`config.mk`:
```
export PLATFORM = ihp-sg13g2
export DESIGN_NAME = serializer_sequencer
export DESIGN_NICKNAME = d
export VERILOG_FILES = /design/src/rtl/nv_ser_pkg.sv /design/src/rtl/rr_arbiter.sv /design/src/rtl/serializer_sequencer.sv
export SDC_FILE = /design/constraint.sdc
export NUM_CORES = 1
export LEC_CHECK = 0
export BUFFER_PORTS_ARGS = -buffer_cell sg13g2_buf_2
export CAP_MARGIN = 20
export CELL_PAD_IN_SITES_DETAIL_PLACEMENT = 2
export CELL_PAD_IN_SITES_GLOBAL_PLACEMENT = 2
export CORE_MARGIN = 18
export CORE_UTILIZATION = 29
export CTS_CLUSTER_SIZE = 4
export DETAILED_ROUTE_END_ITERATION = 16
export PLACE_DENSITY = 0.76
export SLEW_MARGIN = 20
export SYNTH_ARGS = -nofsm -noshare
export SYNTH_HDL_FRONTEND = slang
export SYNTH_SLANG_ARGS = --single-unit
```
`constraint.sdc`:
```
create_clock -name clk -period 1.1 [get_ports clk]
set_input_delay 0.055 -clock clk [delete_from_list [all_inputs] [get_ports clk]]
set_output_delay 0.055 -clock clk [all_outputs]
set_load 0.02 [all_outputs]
```
`src/rtl/nv_ser_pkg.sv`:
```
// Shared definitions for the NV serializer sequencer and its round-robin arbiter.
package nv_ser_pkg;

  // Sequencer states: wait for a request, clear the serializer, shift, acknowledge.
  typedef enum logic [1:0] {
    ST_IDLE    = 2'd0,
    ST_ARM     = 2'd1,
    ST_SHIFT   = 2'd2,
    ST_RELEASE = 2'd3
  } ser_state_e;

  localparam int SER_BYTE_W          = 8;
  localparam int SER_SHIFT_CYCLES    = 10;  // nominal SHIFT dwell with a healthy serializer
  localparam int SER_TIMEOUT_DEFAULT = 16;

  // Index reached by stepping 'off' places past 'base' on a ring of n entries
  // (base < n, off <= n).
  function automatic int rr_wrap(input int base, input int off, input int n);
    int sum;
    sum = base + off;
    return (sum >= n) ? sum - n : sum;
  endfunction

endpackage

```
`src/rtl/rr_arbiter.sv`:
```
// Combinational round-robin arbiter: the requester just after last_id has the
// highest priority, wrapping around the ring. Reusable for any shared resource.
module rr_arbiter
  import nv_ser_pkg::*;
#(
  parameter int N    = 4,
  parameter int ID_W = $clog2(N)
) (
  input  logic [N-1:0]    req,
  input  logic [ID_W-1:0] last_id,
  output logic [N-1:0]    gnt,
  output logic [ID_W-1:0] gnt_id,
  output logic            gnt_valid
);

  // Walk from the farthest ring position inwards so the nearest active requester wins.
  always_comb begin
    // NOTE: every output gets a default before any branch, so no path leaves one unassigned and no latch appears.
    gnt       = '0;
    gnt_id    = last_id;
    gnt_valid = 1'b0;
    for (int off = N; off >= 1; off--) begin
      for (int i = 0; i < N; i++) begin
        if (req[i] && (i == rr_wrap(int'(last_id), off, N))) begin
          gnt       = '0;
          gnt[i]    = 1'b1;
          gnt_id    = ID_W'(i);
          gnt_valid = 1'b1;
        end
      end
    end
  end

endmodule

```
`src/rtl/serializer_sequencer.sv`:
```
// Round-robin sequencer sharing one LSB-first byte serializer among NUM_REQ
// requesters. Optional SHIFT-state watchdog compiled in with `define SER_TIMEOUT_EN.
module serializer_sequencer
  import nv_ser_pkg::*;
#(
  parameter int NUM_REQ        = 4,
  parameter int TIMEOUT_CYCLES = SER_TIMEOUT_DEFAULT
) (
  input  logic                          clk,
  input  logic                          reset_n,
  input  logic [NUM_REQ-1:0]            req_valid,
  input  logic [SER_BYTE_W*NUM_REQ-1:0] req_data,
  output logic [NUM_REQ-1:0]            req_ack,
  output logic [SER_BYTE_W-1:0]         ser_data,
  output logic                          ser_start,
  output logic                          ser_reset,
  input  logic                          ser_done,
  output logic                          busy,
  output logic [$clog2(NUM_REQ)-1:0]    grant_id,
  output logic                          timeout_err
);

  localparam int ID_W = $clog2(NUM_REQ);

  ser_state_e            state_q, state_d;
  logic [SER_BYTE_W-1:0] ser_data_q, ser_data_d;
  logic [ID_W-1:0]       grant_q, grant_d;
  logic                  ser_start_q, ser_start_d;
  logic                  ser_reset_q, ser_reset_d;
  logic                  busy_q, busy_d;
  logic [NUM_REQ-1:0]    req_ack_q, req_ack_d;

  logic [NUM_REQ-1:0]    arb_gnt;
  logic [ID_W-1:0]       arb_id;
  logic                  arb_valid;

`ifdef SER_TIMEOUT_EN
  localparam int TMO_W = $clog2(TIMEOUT_CYCLES);
  logic [TMO_W-1:0] tmo_cnt_q, tmo_cnt_d;
  logic             tmo_err_q, tmo_err_d;
`endif

  rr_arbiter #(
    .N    (NUM_REQ),
    .ID_W (ID_W)
  ) u_arb (
    .req       (req_valid),
    .last_id   (grant_q),
    .gnt       (arb_gnt),
    .gnt_id    (arb_id),
    .gnt_valid (arb_valid)
  );

  // Next state, byte latch and grant bookkeeping (plus watchdog when compiled in).
  always_comb begin
    state_d    = state_q;
    ser_data_d = ser_data_q;
    grant_d    = grant_q;
`ifdef SER_TIMEOUT_EN
    tmo_err_d  = tmo_err_q;
`endif
    case (state_q)
      ST_IDLE: begin
        if (arb_valid) begin
          for (int i = 0; i < NUM_REQ; i++) begin
            if (arb_gnt[i]) ser_data_d = req_data[i*SER_BYTE_W +: SER_BYTE_W];
          end
          grant_d = arb_id;
          state_d = ST_ARM;
        end
      end
      ST_ARM:  state_d = ST_SHIFT;
      ST_SHIFT: begin
        if (ser_done) begin
          state_d = ST_RELEASE;
        end
`ifdef SER_TIMEOUT_EN
        else if (tmo_cnt_q == TMO_W'(TIMEOUT_CYCLES - 1)) begin
          // Serializer never finished: drop the byte but still release the requester.
          state_d   = ST_RELEASE;
          tmo_err_d = 1'b1;
        end
`endif
      end
      default: state_d = ST_IDLE;  // ST_RELEASE
    endcase
`ifdef SER_TIMEOUT_EN
    // Counts completed SHIFT cycles; cleared whenever SHIFT is left or not yet entered.
    tmo_cnt_d = ((state_q == ST_SHIFT) && (state_d == ST_SHIFT)) ? tmo_cnt_q + 1'b1 : '0;
`endif
  end

  // Output decode from the upcoming state so every output leaves a flop.
  always_comb begin
    ser_start_d = (state_d == ST_ARM) || (state_d == ST_SHIFT);
    ser_reset_d = (state_d == ST_ARM);
    busy_d      = (state_d != ST_IDLE);
    req_ack_d   = '0;
    for (int i = 0; i < NUM_REQ; i++) begin
      req_ack_d[i] = (state_d == ST_RELEASE) && (grant_d == ID_W'(i));
    end
  end

  // State and registered outputs; grant pointer resets so requester 0 wins first.
  always_ff @(posedge clk or negedge reset_n) begin
    if (!reset_n) begin
      state_q     <= ST_IDLE;
      ser_data_q  <= '0;
      grant_q     <= ID_W'(NUM_REQ - 1);
      ser_start_q <= 1'b0;
      ser_reset_q <= 1'b0;
      busy_q      <= 1'b0;
      req_ack_q   <= '0;
    end else begin
      // NOTE: non-blocking assignments so every flop sees pre-edge values regardless of statement order.
      state_q     <= state_d;
      ser_data_q  <= ser_data_d;
      grant_q     <= grant_d;
      ser_start_q <= ser_start_d;
      ser_reset_q <= ser_reset_d;
      busy_q      <= busy_d;
      req_ack_q   <= req_ack_d;
    end
  end

`ifdef SER_TIMEOUT_EN
  // Watchdog counter and sticky abort flag; only reset_n clears the flag.
  always_ff @(posedge clk or negedge reset_n) begin
    if (!reset_n) begin
      tmo_cnt_q <= '0;
      tmo_err_q <= 1'b0;
    end else begin
      tmo_cnt_q <= tmo_cnt_d;
      tmo_err_q <= tmo_err_d;
    end
  end

  assign timeout_err = tmo_err_q;
`else
  assign timeout_err = 1'b0;
`endif

  assign ser_data  = ser_data_q;
  assign grant_id  = grant_q;
  assign ser_start = ser_start_q;
  assign ser_reset = ser_reset_q;
  assign busy      = busy_q;
  assign req_ack   = req_ack_q;

endmodule

```
==> impl_metrics.tcl, run 1 <==
set metrics [dict create \
    clock-root-buffer "buf_4" \
    final-setup-viol-count 1 \
    timing.critical_path.fanout_max 8 \
    final_area_um2 2880 \
    worstHoldPathType "input pin to flip-flop" \
    fin_skew_ps 8.55 \
    grt_pass1_vias 1320 \
    path_buf_inv 3 \
    regArea_um2 934 \
    post-route-util 0.404 \
    die_h_um 122 \
    worstPathArrival_ps 1170 \
    cts-buffers-inserted 5 \
    fin_crit_ps 1100 \
    startpoint_type "flip-flop" \
    power_mw 3.35 \
    hpwl_um 4950 \
    drv_cap 0 \
    rows 22 \
    preCtsSetupSlack_ps -36.3 \
    cellPowerDensity_nw_per_um2 1160 \
    synthDistinctLibCells 26 \
    netlist_instances 144 \
    grt_pass1_wl_um 8880 \
    drt_iter0_markers 36 \
    synthDominantCellAreaShare 0.430 \
    dp_cells 206 \
    grt_max_degree 9 \
    initial_utilization 0.303 \
    p_leak_nw 277 \
    ir_worst_vdd_uv 9500 \
    crit_cells 7 \
    post-route-drc-count 0 \
    nWellTaps 0 \
    path_delay_family "compound AO/OA/AOI/OAI gates" \
    ys_warn_count 1 \
    max_freq_mhz 908 \
    grt_overflow 0 \
    critPathSlowestCell "dfrbpq_2" \
    gp_congestion 0.567 \
    syn_to_final_growth_pct 33.3 \
    nets 258 \
    ant_nets 0 \
    placedInstanceArea_um2 2710 \
    setup_ws_ps -0.758 \
    hold_viol 0 \
    die_x_um 122 \
    reg2regPathDepth 7 \
    track_usage 0.0546 \
    cts_tree "built" \
    drive_above_1_share 0.362 \
    wirelength_um 6030 \
    dr_wl_metal3_um 2430 \
    ys_ff_latch 19 \
    fillers 503 \
    drv_slew 0 \
    antenna_found_initial 0 \
    final_cell_mix "60 x buf_2, 22 x inv_1, 17 x dfrbpq_1" \
    dieArea_um2 15000 \
    status "finished with violations" \
    synth_area_leaders "dfrbpq_1 43%, mux2_1 6.7%, nand2b_1 5.4%, inv_1 5.3%, a22oi_1 5.0%" \
    dr.pass1.iters 4 \
    metal2_length_um 3530 \
    vias_per_cell 5.58 \
    tns_ps -0.758 \
    violations "negative setup slack" \
    final-instance-count-excl-fill 218 \
    ctsHtreeMaxLevel 2 \
    fanout_violations 0 \
    synth_largest_area_cell "dfrbpq_1" \
    slowest_delay_ps 250 \
    path_cells "buf_8 > inv_8 > a22oi_1 > o21ai_1 > a221oi_1 > buf_2 > and2_1" \
    syn_area_per_cell_um2 15.0 \
    end_kind "flip-flop" \
    io_buffer_count 55 \
    whs_ps 58.7 \
    clkSinkCount 19 \
    layout_commonest_cell "buf_2" \
    tightest_slew_ps 215 \
    r2r_setup_slack_ps -0.8 \
    path_class "flip-flop to flip-flop" \
    multi_input_area_um2 985 \
    period_share 1.00 \
    syn_nets 183 \
    dr_total_vias 1216 \
    antennaDiodeCount 0 \
    metal4_length_um 67 \
    clock_path_buffers 2 \
    syn_area_um2 2160 \
    relSlewSlack 0.914 \
    wl_per_cell_um 27.7 \
    clk_latency_ps 190 \
    clkSlewWorstSetupHoldPaths_ps 40 \
    required_ps 1170 \
    coreArea_um2 7150 \
    ys_seq_area_frac 0.430 \
    worstHoldPathCells 2 \
    rsz0062_at_grt "true" \
    io_pins 57 \
]
-- registers in the layout, indices dropped and copies added (netlist names) --
name,count
ser_start,1
ser_data,8
grant_id,2
req_ack,4
ser_reset,1
busy,1
state_q,2
-- Yosys cell counts --
| master | number |
|---|---|
| nand2b_1 | 13 |
| mux2_1 | 8 |
| dfrbpq_1 | 19 |
| a22oi_1 | 10 |
| nand3b_1 | 8 |
| and4_1 | 1 |
| a221oi_1 | 2 |
| buf_16 | 1 |
| tielo | 1 |
| nor3_1 | 1 |
| nor2b_1 | 2 |
| xor2_1 | 2 |
| nand3_1 | 8 |
| buf_2 | 3 |
| a21oi_1 | 4 |
| nand2_1 | 14 |
| a21oi_2 | 1 |
| buf_1 | 3 |
| nor2_1 | 4 |
| or2_1 | 3 |
| o21ai_1 | 8 |
| and2_1 | 2 |
| a21o_1 | 2 |
| buf_4 | 2 |
| inv_8 | 1 |
| inv_1 | 21 |
-- layout make-up --
class,instances,area share
tie cells,1,0.00252
clock buffers,5,0.0252
repair buffers,77,0.259
inverters,22,0.0459
multi-input cells,93,0.342
flip-flops and latches,19,0.324
clock inverters,1,0.00189
-- worst reg2reg max path: stages, from the launching register on --
cell and delay (ps):
dfrbpq_2 250, buf_8 110, inv_8 20, a22oi_1 100, o21ai_1 100, a221oi_1 190
buf_2 130, and2_1 80
-- worst paths after layout --
| kind | startpoint | to |
|---|---|---|
| setup reg to reg | grant_id[0] | req_ack[1] |
| min in group asynchronous | reset_n | grant_id[0] |
| max in group asynchronous | reset_n | ser_reset |
| hold reg to reg | ser_data[2] | ser_data[2] |
| hold / removal | ser_done | req_ack[0] |
| setup / recovery | grant_id[0] | req_ack[1] |
-- per-layer routing --
| metal | vias up | track usage | part of all wire |
|---|---|---|---|
| Metal1 | 640 | - | - |
| Metal2 | 561 | 0.147 | 0.59 |
| Metal3 | 15 | 0.0797 | 0.40 |
| Metal4 | 0 | 0 | 0.011 |
| Metal5 | - | 0 | 0 |
-- power by group --
| part | internal (mW) | switching (mW) |
|---|---|---|
| clock | 0.170 | 0.150 |
| sequential | 1.37 | 0.139 |
| combinational | 0.720 | 0.801 |
-- cells by family (layout without fill, tap and decap cells) --
group	count (synthesis)	in the layout	share of synthesized area
AO/OA/AOI/OAI	27	27	0.132
XOR/XNOR	2	2	0.0134
buffers and inverters	31	105	0.118
flip-flops	19	19	0.430
multiplexers	8	8	0.0671
other	1	1	0.00335
AND/OR/NAND/NOR	56	56	0.236
-- what timing repair did --
action / in CTS / in global routing
hold buffers: 0 / 0
gates resized for setup: 4 / 10
pin swaps: 1 / 8
setup buffers: 1 / 5
endpoints found under the hold margin: 0 / 0
endpoints found under the setup margin: 10 / 11
gates cloned: 0 / 0
(Power assumes the default switching activity.)
==> run 2, diff against run 1 <==
--- a/config.mk
+++ b/config.mk
@@ -9,11 +9,13 @@
 export CAP_MARGIN = 20
 export CELL_PAD_IN_SITES_DETAIL_PLACEMENT = 2
 export CELL_PAD_IN_SITES_GLOBAL_PLACEMENT = 2
+export CORE_ASPECT_RATIO = 1.25
 export CORE_MARGIN = 18
 export CORE_UTILIZATION = 29
 export CTS_CLUSTER_SIZE = 4
 export DETAILED_ROUTE_END_ITERATION = 16
 export PLACE_DENSITY = 0.76
+export SETUP_SLACK_MARGIN = 0.4
 export SLEW_MARGIN = 20
 export SYNTH_ARGS = -nofsm -noshare
 export SYNTH_HDL_FRONTEND = slang
==> run 2 against run 1 <==
The run still ends with negative setup slack unresolved. Count of clock-buffer cells in the layout up 2. Power is 14% higher. Global-route usage rose by 0.61 points. Design area up 10%. Register-to-register slack got worse by 20 ps. Clock power grew 12%. Critical path depth increased by 1. Utilization up 3.5 points. First-iteration DRC count increased by 47%. Highest routed layer is now Metal5. Clock skew about the same. Flip-flop and latch count did not move.
==> impl_metrics.tcl, run 2 (synthesized netlist as in run 1, its figures left out) <==
set metrics [dict create \
    status "finished with violations" \
    violations "negative setup slack" \
    wl_per_cell_um 27.3 \
    relSlewSlack 0.899 \
    max_freq_mhz 893 \
    grt_pass1_wl_um 9860 \
    p_leak_nw 269 \
    antenna_found_initial 0 \
    drv_cap 0 \
    fillers 507 \
    track_usage 0.0607 \
    drv_slew 0 \
    setup_ws_ps -20.4 \
    cts-buffers-inserted 5 \
    multi_input_area_um2 1010 \
    io_pins 57 \
    die_x_um 113 \
    rsz0062_at_grt "true" \
    post-route-drc-count 0 \
    clock_path_buffers 2 \
    regToRegEndpoint "ser_data[5]" \
    dr.pass1.iters 4 \
    fin_crit_ps 1120 \
    preCtsSetupSlack_ps -35.8 \
    largest_reg_flops 8 \
    antennaDiodeCount 0 \
    timing.critical_path.fanout_max 8 \
    hpwl_um 5120 \
    tightest_slew_ps 254 \
    regArea_um2 938 \
    ir_worst_vdd_uv 12900 \
    grt_max_degree 9 \
    final_cell_mix "63 x buf_2, 21 x buf_1, 20 x inv_1" \
    nets 275 \
    min_to "req_ack[2]" \
    clock-root-buffer "buf_4" \
    layout_commonest_cell "buf_2" \
    cts_hold_buf 0 \
    startpoint_type "flip-flop" \
    required_ps 1160 \
    clkSinkCount 19 \
    crit_top_cell "buf_2" \
    grt_overflow 0 \
    post-route-util 0.439 \
    min-delay-start "ser_done" \
    die_h_um 133 \
    io_buffer_count 55 \
    wirelength_um 6470 \
    vias_per_cell 5.30 \
    worstHoldPathCells 3 \
    rows 25 \
    initial_utilization 0.298 \
    clk_latency_ps 190 \
    dr_total_vias 1257 \
    drt_iter0_markers 53 \
    nWellTaps 0 \
    fin_skew_ps 8.66 \
    fanout_violations 0 \
    gp_congestion 0.561 \
    worstPathArrival_ps 1180 \
    hold_viol 0 \
    clkSlewWorstSetupHoldPaths_ps 40 \
    r2r_setup_slack_ps -20 \
    grt_pass1_vias 1409 \
    path_cells "buf_1 > buf_2 > xor2_1 > a21o_1 > buf_2 > nand3b_1 > nand3_1 > a22oi_1" \
    dieArea_um2 15000 \
    cts_tree "built" \
    reg2regPathDepth 8 \
    whs_ps 67.1 \
    end_kind "flip-flop" \
    drive_above_1_share 0.405 \
    path_class "flip-flop to flip-flop" \
    worstHoldPathType "input pin to flip-flop" \
    critPathSlowestCell "dfrbpq_2" \
    reg2reg_from "grant_id[0]" \
    syn_to_final_growth_pct 47.1 \
    coreArea_um2 7260 \
    ctsHtreeMaxLevel 2 \
    ant_nets 0 \
    slowest_delay_ps 230 \
    final-setup-viol-count 2 \
    period_share 1.02 \
    cellPowerDensity_nw_per_um2 1200 \
]
## run 2: cell count changes in the layout (fill, tap and decap cells not counted), moves of 2 or more
cell	delta
buf_8	+6
dfrbpq_1	-2
buf_1	+10
dfrbpq_2	+2
buf_2	+3
inv_1	-2
inv_2	+2
## run 2: repair_timing
item,in CTS,in global routing
pin swaps,8,11
setup buffers,12,10
endpoints found under the setup margin,19,18
gates resized for setup,21,10
## run 2: metal layers
layer   vias to the layer above  GRT usage  routed length, um
Metal5                        -          0                  3
Metal1                      674          -                  -
Metal2                      569      0.155               3730
Metal4                        2          0                 35
Metal3                       12     0.0941               2690
## run 2: layout make-up
class                           count  share of cell area
Multi-Input combinational cell     93               0.316
Timing Repair Buffer               94               0.316
Sequential cell                    19               0.295
Inverter                           22              0.0427
Clock buffer                        7              0.0274
Tie cell                            1             0.00228
Clock inverter                      1             0.00171
## run 2: worst max-delay path: cells and delay by family, from the launching register on
kind / cells / cell delay [ps]
xor gates and xnor gates: 1 / 100
DFF: 1 / 230
buffers and inverters: 3 / 270
AOI/OAI and AO/OA: 2 / 260
and+or+nand+nor: 2 / 140
## run 2: worst max path at each step
| stage | cells past startpoint | slack, ps | end | startpoint |
|---|---|---|---|---|
| 4_1_cts | 6 | 30 | ser_data[5] | grant_id[0] |
| 5_1_grt | 8 | -90 | ser_data[5] | grant_id[0] |
| 3_5_place_dp | 6 | -40 | ser_data[5] | grant_id[0] |
| 6_report | 8 | -20 | ser_data[5] | grant_id[0] |
| 3_3_place_gp | 6 | 40 | ser_data[2] | grant_id[0] |
| 2_1_floorplan | 8 | 110 | ser_data[0] | grant_id[0] |
## run 2: report_power, final
part	total, mW	internal [mW]	switching, mW
logic	1.98	1.04	0.942
clock network	0.359	0.190	0.169
registers	1.49	1.38	0.117
## run 2: per-stage QoR
stage | TNS (ps) | std cells | power, mW | instance area, um2
final | -33.1 | 237 | 3.83 | 3180
after global routing | -721 | 237 | 4.08 | 3180
after CTS | 0 | 227 | 3.64 | 3040
after detailed placement | -138 | 207 | 2.99 | 2750
after global placement | 0 | 207 | 2.92 | 2750
after floorplan | 0 | 144 | 2.46 | 2180
==> run 3, diff against run 2 <==
--- a/config.mk
+++ b/config.mk
@@ -16,6 +16,7 @@
 export DETAILED_ROUTE_END_ITERATION = 16
 export PLACE_DENSITY = 0.76
 export SETUP_SLACK_MARGIN = 0.4
+export SKIP_CTS_REPAIR_TIMING = 1
 export SLEW_MARGIN = 20
 export SYNTH_ARGS = -nofsm -noshare
 export SYNTH_HDL_FRONTEND = slang
==> run 3 against run 2 <==
Flip-flop and latch count stayed put. Combinational power shrank 14%. Count of clock-buffer cells in the layout stayed put. Clock power shrank 1%. Largest power group unchanged. The run now ends clean. Sequential share of layout area increased by 1.7 points. Design area is 5.7% lower. Via count fell by 0.64%. Die area unchanged. Global-route usage is 0.31 points lower. Critical path depth fell by 2. Power down 7.2%. Highest routed layer unchanged. Sequential power is essentially flat.
==> impl_metrics.tcl, run 3 (synthesized netlist as in run 1, its figures left out) <==
set metrics [dict create \
    worstHoldPathType "input pin to flip-flop" \
    io_pins 57 \
    worstPathArrival_ps 1150 \
    tightest_slew_ps 252 \
    final_area_um2 3000 \
    max_freq_mhz 917 \
    ir_worst_vdd_uv 11000 \
    coreArea_um2 7260 \
    final_cell_mix "58 x buf_2, 20 x inv_1, 18 x buf_1" \
    fin_skew_ps 8.83 \
    cts-buffers-inserted 5 \
    endpoint "req_ack[0]" \
    drv_slew 0 \
    grt_pass1_vias 1337 \
    clkSinkCount 19 \
    wirelength_um 6230 \
    fanout_violations 0 \
    reg2regPathDepth 6 \
    wl_per_cell_um 27.5 \
    timing.critical_path.fanout_max 8 \
    critPathLaunch "grant_id[1]" \
    post-route-drc-count 0 \
    regToRegEndpoint "req_ack[0]" \
    dr_wl_metal3_um 2670 \
    status "finished clean" \
    ant_nets 0 \
    metal2_length_um 3400 \
    drv_cap 0 \
    setup_ws_ps 9.66 \
    power_mw 3.56 \
    nWellTaps 0 \
    ctsHtreeMaxLevel 2 \
    preCtsSetupSlack_ps -35.8 \
    end_kind "flip-flop" \
    antenna_found_initial 0 \
    final-instance-count-excl-fill 226 \
    p_leak_nw 278 \
    tns_ps 0 \
    track_usage 0.0576 \
    drive_above_1_share 0.367 \
    die_x_um 113 \
    placedInstanceArea_um2 2750 \
    startpoint_type "flip-flop" \
    die_h_um 133 \
    layout_commonest_cell "buf_2" \
    period_share 0.991 \
    grt_pass1_wl_um 9350 \
    required_ps 1160 \
    reg2reg_from "grant_id[1]" \
    path_class "flip-flop to flip-flop" \
    rows 25 \
    hold_viol 0 \
    fin_crit_ps 1090 \
    clkSlewWorstSetupHoldPaths_ps 50 \
    rsz0062_at_grt "true" \
    antennaDiodeCount 0 \
    cts_tree "built" \
    clock_path_buffers 2 \
    dp_cells 207 \
    nets 264 \
    gp_congestion 0.561 \
    clk_latency_ps 190 \
    final-setup-viol-count 0 \
    largest_reg_flops 8 \
    grt_overflow 0 \
    drt_iter0_markers 54 \
    r2r_setup_slack_ps 10 \
    metal4_length_um 146 \
    initial_utilization 0.298 \
    syn_to_final_growth_pct 38.7 \
    cellPowerDensity_nw_per_um2 1180 \
    dieArea_um2 15000 \
    dr.pass1.iters 4 \
    grt_max_degree 9 \
    relSlewSlack 0.900 \
    vias_per_cell 5.53 \
    clock-root-buffer "buf_4" \
    dr_total_vias 1249 \
    io_buffer_count 55 \
    hpwl_um 5120 \
]
-- run 3: cell count changes in the layout (fill, tap and decap cells not counted), sizes merged --
| cell | previous run | this run |
|---|---|---|
| buf | 101 | 90 |
-- run 3: metrics by stage --
step | util | hold WS (ps)
CTS | 0.391 | 56.2
finish | 0.414 | 63.9
floorplan | - | 152
global route | 0.414 | 55.7
detailed placement | 0.378 | 253
global placement | 0.378 | 242
-- run 3: where the power goes --
part	switching [mW]	total, mW	internal [mW]
clock	0.164	0.355	0.190
sequential	0.135	1.51	1.37
combinational	0.857	1.70	0.838
-- run 3: how the worst min path moves through the flow --
stage | startpoint | to | slack (ps) | depth (start not counted)
global route | ser_done | req_ack[0] | 60 | 2
detailed placement | ser_done | req_ack[0] | 250 | 2
global placement | ser_done | req_ack[0] | 240 | 2
CTS | ser_done | req_ack[0] | 60 | 2
floorplan | reset_n | busy | 150 | 0
finish | ser_done | req_ack[0] | 60 | 2
-- run 3: per-layer routing --
metal	vias to the layer above	global-route usage	share of wire
Metal5	-	0	0.0011
Metal4	2	0	0.023
Metal3	25	0.0902	0.43
Metal2	568	0.146	0.55
Metal1	654	-	-
-- run 3: layout make-up --
class	count	area (um2)
clock buffers	7	87.1
tie cells	1	7.26
flip-flops and latches	19	936
repair buffers	83	846
fillers	508	4250
multi-input cells	93	985
inverters	22	136
clock inverters	1	5.44
-- run 3: critical path, stage by stage (launching register included) --
cell and delay (ps):
dfrbpq_2 230, nand2b_1 120, a22oi_1 130, nor2_1 60, a221oi_1 150, buf_2 130
and4_1 140
